### config.mk
export PLATFORM = ihp-sg13g2
export DESIGN_NAME = vga_pattern_gen
export DESIGN_NICKNAME = d
export VERILOG_FILES = /design/src/rtl/vga_pattern_gen.sv
export SDC_FILE = /design/constraint.sdc
export NUM_CORES = 1
export LEC_CHECK = 0
export ABC_AREA = 1
export BUFFER_PORTS_ARGS = -buffer_cell sg13g2_buf_2
export CAP_MARGIN = 20
export CORE_MARGIN = 20
export CORE_UTILIZATION = 29
export DETAILED_ROUTE_END_ITERATION = 16
export GPL_ROUTABILITY_DRIVEN = 0
export PLACE_DENSITY = 0.45
export SYNTH_ARGS = -nofsm -noshare
export SYNTH_HDL_FRONTEND = slang
export SYNTH_SLANG_ARGS = --single-unit
### constraint.sdc
create_clock -name clk -period 3.35 [get_ports clk]
set_clock_uncertainty 0.05 [all_clocks]
set_input_delay 0.67 -clock clk [delete_from_list [all_inputs] [get_ports clk]]
set_output_delay 0.67 -clock clk [all_outputs]
set_load 0.02 [all_outputs]
### src/rtl/vga_pattern_gen.sv
// Pixel-colour stage for the VGA timing generator.
// Drives three selectable test patterns: colour bars, checkerboard and a
// bouncing box. A debounced push button cycles between them. Colour and
// syncs are registered together, so they leave this block pixel-aligned.
module vga_pattern_gen #(
  parameter int H_ACTIVE        = 640,
  parameter int V_ACTIVE        = 480,
  parameter int CHECK_LOG2      = 5,
  parameter int BOX_SIZE        = 64,
  parameter int BOX_SPEED       = 4,
  parameter int DEBOUNCE_CYCLES = 500000
) (
  input  logic       clk,
  input  logic       rst,
  input  logic [9:0] x,
  input  logic [9:0] y,
  input  logic       valid,
  input  logic       newframe,
  input  logic       hsync_in,
  input  logic       vsync_in,
  input  logic       mode_btn,
  output logic       r,
  output logic       g,
  output logic       b,
  output logic       hs,
  output logic       vs,
  output logic [1:0] mode
);

  localparam int CNT_W = (DEBOUNCE_CYCLES > 2) ? $clog2(DEBOUNCE_CYCLES) : 1;
  localparam logic [CNT_W-1:0] CNT_LAST = CNT_W'(DEBOUNCE_CYCLES - 1);
  localparam int BAR_W = H_ACTIVE / 8;
  localparam logic [10:0] H_LIM = 11'(H_ACTIVE - BOX_SIZE);
  localparam logic [10:0] V_LIM = 11'(V_ACTIVE - BOX_SIZE);
  localparam logic [10:0] SPEED = 11'(BOX_SPEED);
  localparam logic [10:0] BOX_W = 11'(BOX_SIZE);

  // Button synchroniser and debouncer state
  logic             r_btn_meta;
  logic             r_btn_sync;
  logic             r_db_state;
  logic [CNT_W-1:0] r_db_cnt;
  logic             r_press;

  // Mode sequencing
  logic [1:0] r_mode;
  logic       r_pending;
  logic [1:0] w_mode_next;

  // Box position (11 bits so all edge arithmetic is overflow-free)
  logic [10:0] r_bx;
  logic [10:0] r_by;
  logic        r_left;
  logic        r_up;
  logic [11:0] w_h_step;
  logic [11:0] w_v_step;

  // Pixel path
  logic [10:0] w_x11;
  logic [10:0] w_y11;
  logic [2:0]  w_bar;
  logic        w_in_box;
  logic [2:0]  w_rgb;
  logic [2:0]  r_rgb_p1;
  logic        r_hs_p1;
  logic        r_vs_p1;

  // Bar colours left to right: white, yellow, cyan, green, magenta, red, blue, black
  function automatic logic [2:0] bar_colour(input logic [2:0] idx);
    logic [2:0] c;
    case (idx)
      3'd0:    c = 3'b111;
      3'd1:    c = 3'b110;
      3'd2:    c = 3'b011;
      3'd3:    c = 3'b010;
      3'd4:    c = 3'b101;
      3'd5:    c = 3'b100;
      3'd6:    c = 3'b001;
      default: c = 3'b000;
    endcase
    return c;
  endfunction

  // One axis of box motion: returns {new_backwards, new_position}.
  // Overshoot is clamped onto the wall and the direction reverses there.
  function automatic logic [11:0] step_axis(input logic [10:0] pos,
                                            input logic        back,
                                            input logic [10:0] lim);
    logic [11:0] res;
    if (!back) begin
      if (pos + SPEED >= lim) res = {1'b1, lim};
      else                    res = {1'b0, pos + SPEED};
    end else begin
      if (pos <= SPEED)       res = {1'b0, 11'd0};
      else                    res = {1'b1, pos - SPEED};
    end
    return res;
  endfunction

  // Two-flop synchroniser for the asynchronous button
  always_ff @(posedge clk) begin
    if (rst) begin
      r_btn_meta <= 1'b0;
      r_btn_sync <= 1'b0;
    end else begin
      r_btn_meta <= mode_btn;
      r_btn_sync <= r_btn_meta;
    end
  end

  // Debouncer: accept a change only after it persists; pulse on accepted press
  always_ff @(posedge clk) begin
    if (rst) begin
      r_db_state <= 1'b0;
      r_db_cnt   <= '0;
      r_press    <= 1'b0;
    end else begin
      r_press <= 1'b0;
      if (r_btn_sync != r_db_state) begin
        if (r_db_cnt == CNT_LAST) begin
          r_db_state <= r_btn_sync;
          r_db_cnt   <= '0;
          r_press    <= r_btn_sync;
        end else begin
          r_db_cnt <= r_db_cnt + CNT_W'(1);
        end
      end else begin
        r_db_cnt <= '0;
      end
    end
  end

  // Next pattern in the 0 -> 1 -> 2 -> 0 cycle; 3 is folded back to 0
  always_comb begin
    w_mode_next = 2'd0;
    if (r_mode == 2'd0)      w_mode_next = 2'd1;
    else if (r_mode == 2'd1) w_mode_next = 2'd2;
  end

  // Presses are latched and applied once at the next frame start
  always_ff @(posedge clk) begin
    if (rst) begin
      r_mode    <= 2'd0;
      r_pending <= 1'b0;
    end else if (newframe && (r_pending || r_press)) begin
      r_mode    <= w_mode_next;
      r_pending <= 1'b0;
    end else if (r_press) begin
      r_pending <= 1'b1;
    end
  end

  // Candidate box positions for the next frame
  always_comb begin
    w_h_step = step_axis(r_bx, r_left, H_LIM);
    w_v_step = step_axis(r_by, r_up, V_LIM);
  end

  // Box moves once per frame regardless of the displayed pattern
  always_ff @(posedge clk) begin
    if (rst) begin
      r_bx   <= 11'd0;
      r_by   <= 11'd0;
      r_left <= 1'b0;
      r_up   <= 1'b0;
    end else if (newframe) begin
      r_bx   <= w_h_step[10:0];
      r_left <= w_h_step[11];
      r_by   <= w_v_step[10:0];
      r_up   <= w_v_step[11];
    end
  end

  // Bar index by threshold comparisons against constant bar edges
  always_comb begin
    w_x11 = {1'b0, x};
    w_y11 = {1'b0, y};
    w_bar = 3'd0;
    for (int k = 1; k < 8; k++) begin
      if (w_x11 >= 11'(k * BAR_W)) w_bar = 3'(k);
    end
    w_in_box = (w_x11 >= r_bx) && (w_x11 < r_bx + BOX_W) &&
               (w_y11 >= r_by) && (w_y11 < r_by + BOX_W);
  end

  // Pattern colour for the current pixel; black during blanking
  always_comb begin
    w_rgb = 3'b000;
    if (valid) begin
      case (r_mode)
        2'd1:    w_rgb = (x[CHECK_LOG2] ^ y[CHECK_LOG2]) ? 3'b111 : 3'b000;
        2'd2:    w_rgb = w_in_box ? 3'b111 : 3'b001;
        default: w_rgb = bar_colour(w_bar);
      endcase
    end
  end

  // Output register: colour and syncs share one cycle of latency
  always_ff @(posedge clk) begin
    if (rst) begin
      r_rgb_p1 <= 3'b000;
      r_hs_p1  <= 1'b0;
      r_vs_p1  <= 1'b0;
    end else begin
      r_rgb_p1 <= w_rgb;
      r_hs_p1  <= hsync_in;
      r_vs_p1  <= vsync_in;
    end
  end

  assign r    = r_rgb_p1[2];
  assign g    = r_rgb_p1[1];
  assign b    = r_rgb_p1[0];
  assign hs   = r_hs_p1;
  assign vs   = r_vs_p1;
  assign mode = r_mode;

endmodule
==> results of run 1 <==
report_power, final:
| part | internal [mW] | switching, mW | total (mW) |
|---|---|---|---|
| logic | 0.0616 | 0.101 | 0.162 |
| registers | 0.848 | 0.0167 | 0.865 |
| clock network | 0.202 | 0.159 | 0.362 |
| total | 1.11 | 0.276 | 1.39 |
flip-flops by register name, indices dropped and copies added, names as in the netlist:
signal	count
r_by	9
r_press	1
r_rgb_p1	3
mode	2
r_btn_meta	1
vs	1
r_up	1
r_left	1
r_bx	9
r_btn_sync	1
r_db_cnt	19
hs	1
r_pending	1
r_db_state	1
final timing paths:
| path | from | to | cells after the start |
|---|---|---|---|
| hold reg to reg | r_btn_meta$_SDFF_PP0_ | r_btn_sync$_SDFF_PP0_ | 1 |
| hold / removal | r_btn_meta$_SDFF_PP0_ | r_btn_sync$_SDFF_PP0_ | 1 |
| setup / recovery | r_bx[4]$_SDFFE_PP0P_ | r_bx[3]$_SDFFE_PP0P_ | 13 |
| setup reg to reg | r_bx[4]$_SDFFE_PP0P_ | r_bx[3]$_SDFFE_PP0P_ | 13 |
layout by cell type, fill, tap and decap left out:
cell type,netlist,routed
a221oi_1,9,9
a21o_1,2,2
nor2_1,70,70
buf_2,2,29
and2_1,1,1
nor3_2,3,3
nand3_1,13,13
nand3b_1,2,2
nand2_2,1,1
nand2_1,76,76
nor2b_1,10,10
inv_1,68,73
nand2b_1,9,9
dfrbpq_1,51,51
a21oi_1,38,38
xor2_1,1,1
xnor2_1,17,17
nor2_2,2,2
nor2b_2,2,2
buf_8,0,9
a22oi_1,10,10
nor3_1,26,26
buf_1,16,12
nand4_1,5,5
tiehi,1,51
o21ai_1,36,36
nor4_1,8,8
worst register-to-register path, stage delays in order, from the launching register on:
cell      delay, ns
dfrbpq_1       0.26
nand3_1        0.16
nor2_1         0.16
buf_1          0.19
nor2_1         0.06
a21oi_1        0.14
o21ai_1        0.14
nor2_1         0.08
nand2_1        0.05
inv_1          0.13
nor2_1         0.06
nor2_1         0.06
a22oi_1        0.06
nor2_1         0.06
area by class of cell:
class,count,area [µm²]
sequential,51,2500
timing repair buffer,41,350
clock buffer,9,212
fill,1417,13300
tie,51,370
multi-input combinational,341,3070
inverter,68,370
clock inverter,5,27.2
layer usage:
metal / vias up / track usage (%)
Metal2: 1357 / 10.5
Metal5: - / 0
Metal4: 0 / 0
Metal1: 1723 / -
Metal3: 39 / 7.99
kinds of logic (layout without fill, tap and decap cells):
group | Yosys count | after routing | synth area share [%]
flops | 51 | 51 | 41.1
compound gates | 95 | 95 | 15.4
simple gates | 228 | 228 | 30.8
xor+xnor | 18 | 18 | 4.30
buf+inv | 86 | 123 | 8.30
other cells | 1 | 51 | 0.119
==> flow_metrics.env, run 1 <==
export IMPL_status="completed"
export IMPL_syn_area_um2=6080
export IMPL_synth_most_common_cell="nand2_1"
export IMPL_dp_cells=552
export IMPL_n_antenna_cell=0
export IMPL_syn_inst=479
export IMPL_grt_start_max_net_pins=9
export IMPL_fin_setup_tns_ns=0
export IMPL_place_hpwl_mm=9.03
export IMPL_synth_common_cells="76 x nand2_1, 70 x nor2_1, 68 x inv_1"
export IMPL_p_leak_nw=837
export IMPL_wl_per_cell_um=19.8
export IMPL_insertion_delay_ns=0.18
export IMPL_critPathBufInv=2
export IMPL_yosysWarnings=1
export IMPL_rsz0062_at_grt="false"
export IMPL_peakVddDrop_mv=1.45
export IMPL_wl_metal4_um=175
export IMPL_synth_cell_types=26
export IMPL_die_w_um=185
export IMPL_cts_made_buffers=9
export IMPL_rows=37
export IMPL_cpMostUsedCell="nor2_1"
export IMPL_area_delta_synth_final_pct=13.5
export IMPL_slowest_delay_ns=0.26
export IMPL_grt_pass1_vias=3128
export IMPL_place_ws_ns=1.45
export IMPL_final_cell_count_no_fill=566
export IMPL_antenna_left=0
export IMPL_core_area_um2=20200
export IMPL_drt_metal2_wl_mm=5.60
export IMPL_routed_wl_mm=11.2
export IMPL_synth_top_area_share_pct=41.1
export IMPL_drive_above_1_share_pct=8.13
export IMPL_clk_path_buf_depth=2
export IMPL_fin_area_um2=6890
export IMPL_max_cap_viol_count=0
export IMPL_drt_initial_drc_count=118
export IMPL_hp_class="flop to flop"
export IMPL_firstDrtPassIters=4
export IMPL_cts_reportedPaths_clkPinSlew_ns=0.03
export IMPL_cts_tree="built"
export IMPL_period_needed_ns=1.79
export IMPL_setup_slack_ns=1.56
export IMPL_fin_nets=590
export IMPL_cp_max_fo=8
export IMPL_critPathLaunchType="flop"
export IMPL_cts_repair_resized=0
export IMPL_boundaryPins=34
export IMPL_post_route_util_pct=34.1
export IMPL_portBuffers=29
export IMPL_start_util_pct=30.1
export IMPL_hold_slack_ns=0.210
export IMPL_synthTopCellsByArea="dfrbpq_1 41%, nand2_1 9.1%, nor2_1 8.4%"
export IMPL_cp_cell_sequence="nand3_1 -> nor2_1 -> buf_1 -> nor2_1 -> a21oi_1 -> o21ai_1 -> nor2_1 -> nand2_1 -> inv_1 -> nor2_1 -> nor2_1 -> a22oi_1 -> nor2_1"
export IMPL_power_density_nw_per_um2=201
export IMPL_dieArea_um2=34100
export IMPL_clockRootBuffer="buf_8"
export IMPL_highest_layer="Metal4"
export IMPL_synth_top_area_cell="dfrbpq_1"
export IMPL_vias_per_cell=5.51
export IMPL_grt_ovfl_total=0
export IMPL_crit_family="simple AND/OR/NAND/NOR gates"
export IMPL_drc=0
export IMPL_power_mw=1.39
export IMPL_setup_violations=0
export IMPL_synthFlopType="dfrbpq_1"
export IMPL_worst_pin_slew_ns=0.259
export IMPL_cts_htree_levels=3
export IMPL_period_share_pct=53.5
export IMPL_drv_fanout=0
export IMPL_die_h_um=185
export IMPL_cp_end_kind="flop"
export IMPL_critPathKind="flop to flop"
export IMPL_r2r_slack_ns=1.56
export IMPL_antenna_found_initial=0
export IMPL_cp_slowest_cell="dfrbpq_1"
export IMPL_numClockSinks=51
export IMPL_fmax_mhz=558
export IMPL_grt_pass1_wl_mm=18.2
export IMPL_num_tap_cells=0
export IMPL_worst_ep_arrival_time_ns=1.80
export IMPL_vias=3119
export IMPL_cts_setup_buffers=0
export IMPL_metal3_wirelength_mm=5.46
export IMPL_ys_seq_elements=51
export IMPL_critical_path_required_ns=3.35
export IMPL_place_area_um2=6660
export IMPL_syn_area_per_cell_um2=12.7
export IMPL_ys_seq_area_share_pct=41.1
export IMPL_cts_hold_buffers=0
export IMPL_grt_use_total_pct=4.56
export IMPL_slew_headroom_pct=89.7
export IMPL_drv_slew=0
export IMPL_finalHoldViolCount=0
No activity file was read; power rests on OpenSTA's default activity.
==> run 2, diff against run 1 <==
--- a/config.mk
+++ b/config.mk
@@ -5,14 +5,14 @@
 export SDC_FILE = /design/constraint.sdc
 export NUM_CORES = 1
 export LEC_CHECK = 0
-export ABC_AREA = 1
+export ABC_AREA = 0
 export BUFFER_PORTS_ARGS = -buffer_cell sg13g2_buf_2
 export CAP_MARGIN = 20
 export CORE_MARGIN = 20
 export CORE_UTILIZATION = 29
 export DETAILED_ROUTE_END_ITERATION = 16
 export GPL_ROUTABILITY_DRIVEN = 0
-export PLACE_DENSITY = 0.45
+export PLACE_DENSITY = 0.46
 export SYNTH_ARGS = -nofsm -noshare
 export SYNTH_HDL_FRONTEND = slang
 export SYNTH_SLANG_ARGS = --single-unit
==> constraint.sdc (replaced) <==
create_clock -name clk -period 1.5 [get_ports clk]
set_clock_uncertainty 0.05 [all_clocks]
set_input_delay 0.3 -clock clk [delete_from_list [all_inputs] [get_ports clk]]
set_output_delay 0.3 -clock clk [all_outputs]
set_load 0.02 [all_outputs]
==> flow_metrics.env, run 2 <==
export IMPL_grt_use_total_pct=4.91
export IMPL_vias=3668
export IMPL_n_antenna_cell=0
export IMPL_period_needed_ns=1.40
export IMPL_wl_per_cell_um=21.9
export IMPL_cts_htree_levels=3
export IMPL_p_switching_mw=0.566
export IMPL_syn_area_per_cell_um2=13.5
export IMPL_critPathLaunchType="flop"
export IMPL_synth_common_cells="64 x nor2_1, 53 x o21ai_1, 51 x dfrbpq_1"
export IMPL_cp_cell_sequence="and4_2 -> nand3_1 -> nor3_2 -> and2_2 -> nand4_1 -> xor2_1 -> nor2_2"
export IMPL_final_cell_count_no_fill=624
export IMPL_start_util_pct=29.7
export IMPL_portBuffers=29
export IMPL_worst_ep_arrival_time_ns=1.41
export IMPL_drv_slew=0
export IMPL_yosysWarnings=1
export IMPL_rsz0062_at_grt="true"
export IMPL_firstDrtPassIters=4
export IMPL_cts_hold_buffers=0
export IMPL_critPathKind="flop to flop"
export IMPL_synthTopCellsByArea="dfrbpq_1 36%, o21ai_1 7.0%, nor2_1 6.7%"
export IMPL_clockRootBuffer="buf_8"
export IMPL_top_regs="r_db_cnt: 19 flops, r_bx: 9 flops, r_by: 9 flops"
export IMPL_cts_reportedPaths_clkPinSlew_ns=0.03
export IMPL_fin_nets=648
export IMPL_drt_initial_drc_count=163
export IMPL_syn_area_um2=6910
export IMPL_seqPwrFrac_pct=62.8
export IMPL_finalHoldViolCount=0
export IMPL_peakVddDrop_mv=5.03
export IMPL_slew_headroom_pct=87.9
export IMPL_pwr_share_comb_pct=9.9
export IMPL_die_w_um=194
export IMPL_setup_violations=0
export IMPL_status="completed"
export IMPL_drive_above_1_share_pct=10.4
export IMPL_clk_path_buf_depth=2
export IMPL_pwr_share_clk_pct=27.3
export IMPL_ys_seq_area_share_pct=36.1
export IMPL_cts_made_buffers=9
export IMPL_fmax_mhz=712
export IMPL_hp_class="flop to flop"
export IMPL_cp_slowest_cell="dfrbpq_1"
export IMPL_slowest_delay_ns=0.22
export IMPL_post_route_util_pct=33.7
export IMPL_vias_per_cell=5.88
export IMPL_syn_inst=514
export IMPL_routed_wl_mm=13.7
export IMPL_synth_cell_types=36
export IMPL_p_int_mw=2.44
export IMPL_critical_path_required_ns=1.51
export IMPL_mostFrequentLayoutCells="64 x nor2_1, 53 x o21ai_1, 52 x buf_1"
export IMPL_layout_commonest_cell="nor2_1"
export IMPL_synth_most_common_cell="nor2_1"
export IMPL_synthSimpleGateAreaFrac_pct=30.3
export IMPL_drc=0
export IMPL_place_hpwl_mm=11.0
export IMPL_top_register="r_db_cnt"
export IMPL_num_tap_cells=0
export IMPL_p_leak_nw=978
export IMPL_area_delta_synth_final_pct=13.5
export IMPL_boundaryPins=34
export IMPL_dieArea_um2=37800
export IMPL_synthMuxAreaShare_pct=1.31
export IMPL_core_area_um2=23300
export IMPL_cp_end_kind="flop"
export IMPL_drv_fanout=0
export IMPL_antenna_found_initial=0
export IMPL_worst_pin_slew_ns=0.303
export IMPL_p_sw_share_pct=18.8
export IMPL_antenna_left=0
export IMPL_grt_pass1_wl_mm=22.2
export IMPL_r2r_slack_ns=0.1
export IMPL_synthFlopType="dfrbpq_1"
export IMPL_grt_start_max_net_pins=9
export IMPL_grt_pass1_vias=3726
export IMPL_die_h_um=194
export IMPL_period_share_pct=93.6
export IMPL_dp_cells=607
export IMPL_largest_reg_flops=19
export IMPL_cts_tree="built"
export IMPL_synthXorXnorAreaFrac_pct=4.83
export IMPL_power_density_nw_per_um2=384
export IMPL_synth_top_area_share_pct=36.1
export IMPL_numClockSinks=51
export IMPL_insertion_delay_ns=0.18
export IMPL_grt_ovfl_total=0
export IMPL_synth_comb_area_leader="simple AND/OR/NAND/NOR gates"
export IMPL_cp_max_fo=6
export IMPL_rows=40
export IMPL_synth_compound_area_share_pct=19.2
export IMPL_power_mw=3.01
export IMPL_max_cap_viol_count=0
export IMPL_ys_seq_elements=51
export IMPL_synth_top_area_cell="dfrbpq_1"
==> run 2: cell types whose count changed after synthesis, sizes merged, moves of 9 or more <==
cell    before  now
nand2       77   30
xor2         1   13
buf         18   45
o21ai       36   53
inv         68   23
and2         1   12
nor2b       12   21
nand2b       9   24
==> run 2: area by class of cell <==
class / instances / area (µm²)
Clock inverter: 5 / 27.2
Fill cell: 1615 / 15400
Inverter: 23 / 127
Clock buffer: 9 / 212
Tie cell: 51 / 370
Multi-Input combinational cell: 394 / 3860
Sequential cell: 51 / 2500
Timing Repair Buffer: 91 / 746
==> run 2: worst max-delay path, delay by kind of cell, from the launching register on <==
kind	cells	cell delay [ns]
xor gates and xnor gates	1	0.13
DFF	1	0.22
and+or+nand+nor	6	0.89
==> run 2: kinds of logic after synthesis <==
kind of cell	after synthesis
xor+xnor	23
buf+inv	68
simple gates	235
other cells	1
compound gates	131
flops	51
mux	5
==> run 2: final timing paths <==
path	startpoint	end	cells past startpoint
max	r_db_cnt[0]$_SDFF_PP0_	r_db_cnt[17]$_SDFF_PP0_	7
max reg2reg	r_db_cnt[0]$_SDFF_PP0_	r_db_cnt[17]$_SDFF_PP0_	7
min reg2reg	r_btn_meta$_SDFF_PP0_	r_btn_sync$_SDFF_PP0_	1
min	r_btn_meta$_SDFF_PP0_	r_btn_sync$_SDFF_PP0_	1
==> run 2: repair_timing <==
item | 4_1_cts | 5_1_grt
setup buffers | 0 | 3
endpoints found under the setup margin | 0 | 8
gates resized for setup | 0 | 10
==> run 2: metal layers <==
layer / track usage, % / wire length, µm / share of wire (%) / up-vias
Metal1: - / - / - / 1976
Metal2: 11.6 / 7090 / 52 / 1650
Metal5: 0 / 0 / 0 / -
Metal3: 8.38 / 6460 / 47 / 42
Metal4: 0 / 147 / 1.1 / 0
==> run 2: power groups by stage <==
stage	clock network [mW]	registers [mW]	logic (mW)
2_1_floorplan	0	1.90	0.220
4_1_cts	0.864	1.89	0.295
3_5_place_dp	0	1.91	0.293
3_3_place_gp	0	1.91	0.290
6_report	0.822	1.89	0.299
5_1_grt	0.915	1.89	0.335
==> run 2: stage by stage <==
| stage | setup WS, ns | hold slack (ns) | setup TNS, ns | instance area (µm²) |
|---|---|---|---|---|
| 3_3_place_gp | 0.0225 | 0.198 | 0 | 7560 |
| 3_5_place_dp | 0.0242 | 0.198 | 0 | 7560 |
| 2_1_floorplan | 0.128 | 0.196 | 0 | 7280 |
| 4_1_cts | 0.00781 | 0.207 | 0 | 7800 |
| 5_1_grt | -0.00507 | 0.198 | -0.00588 | 7850 |
| 6_report | 0.0955 | 0.204 | 0 | 7850 |
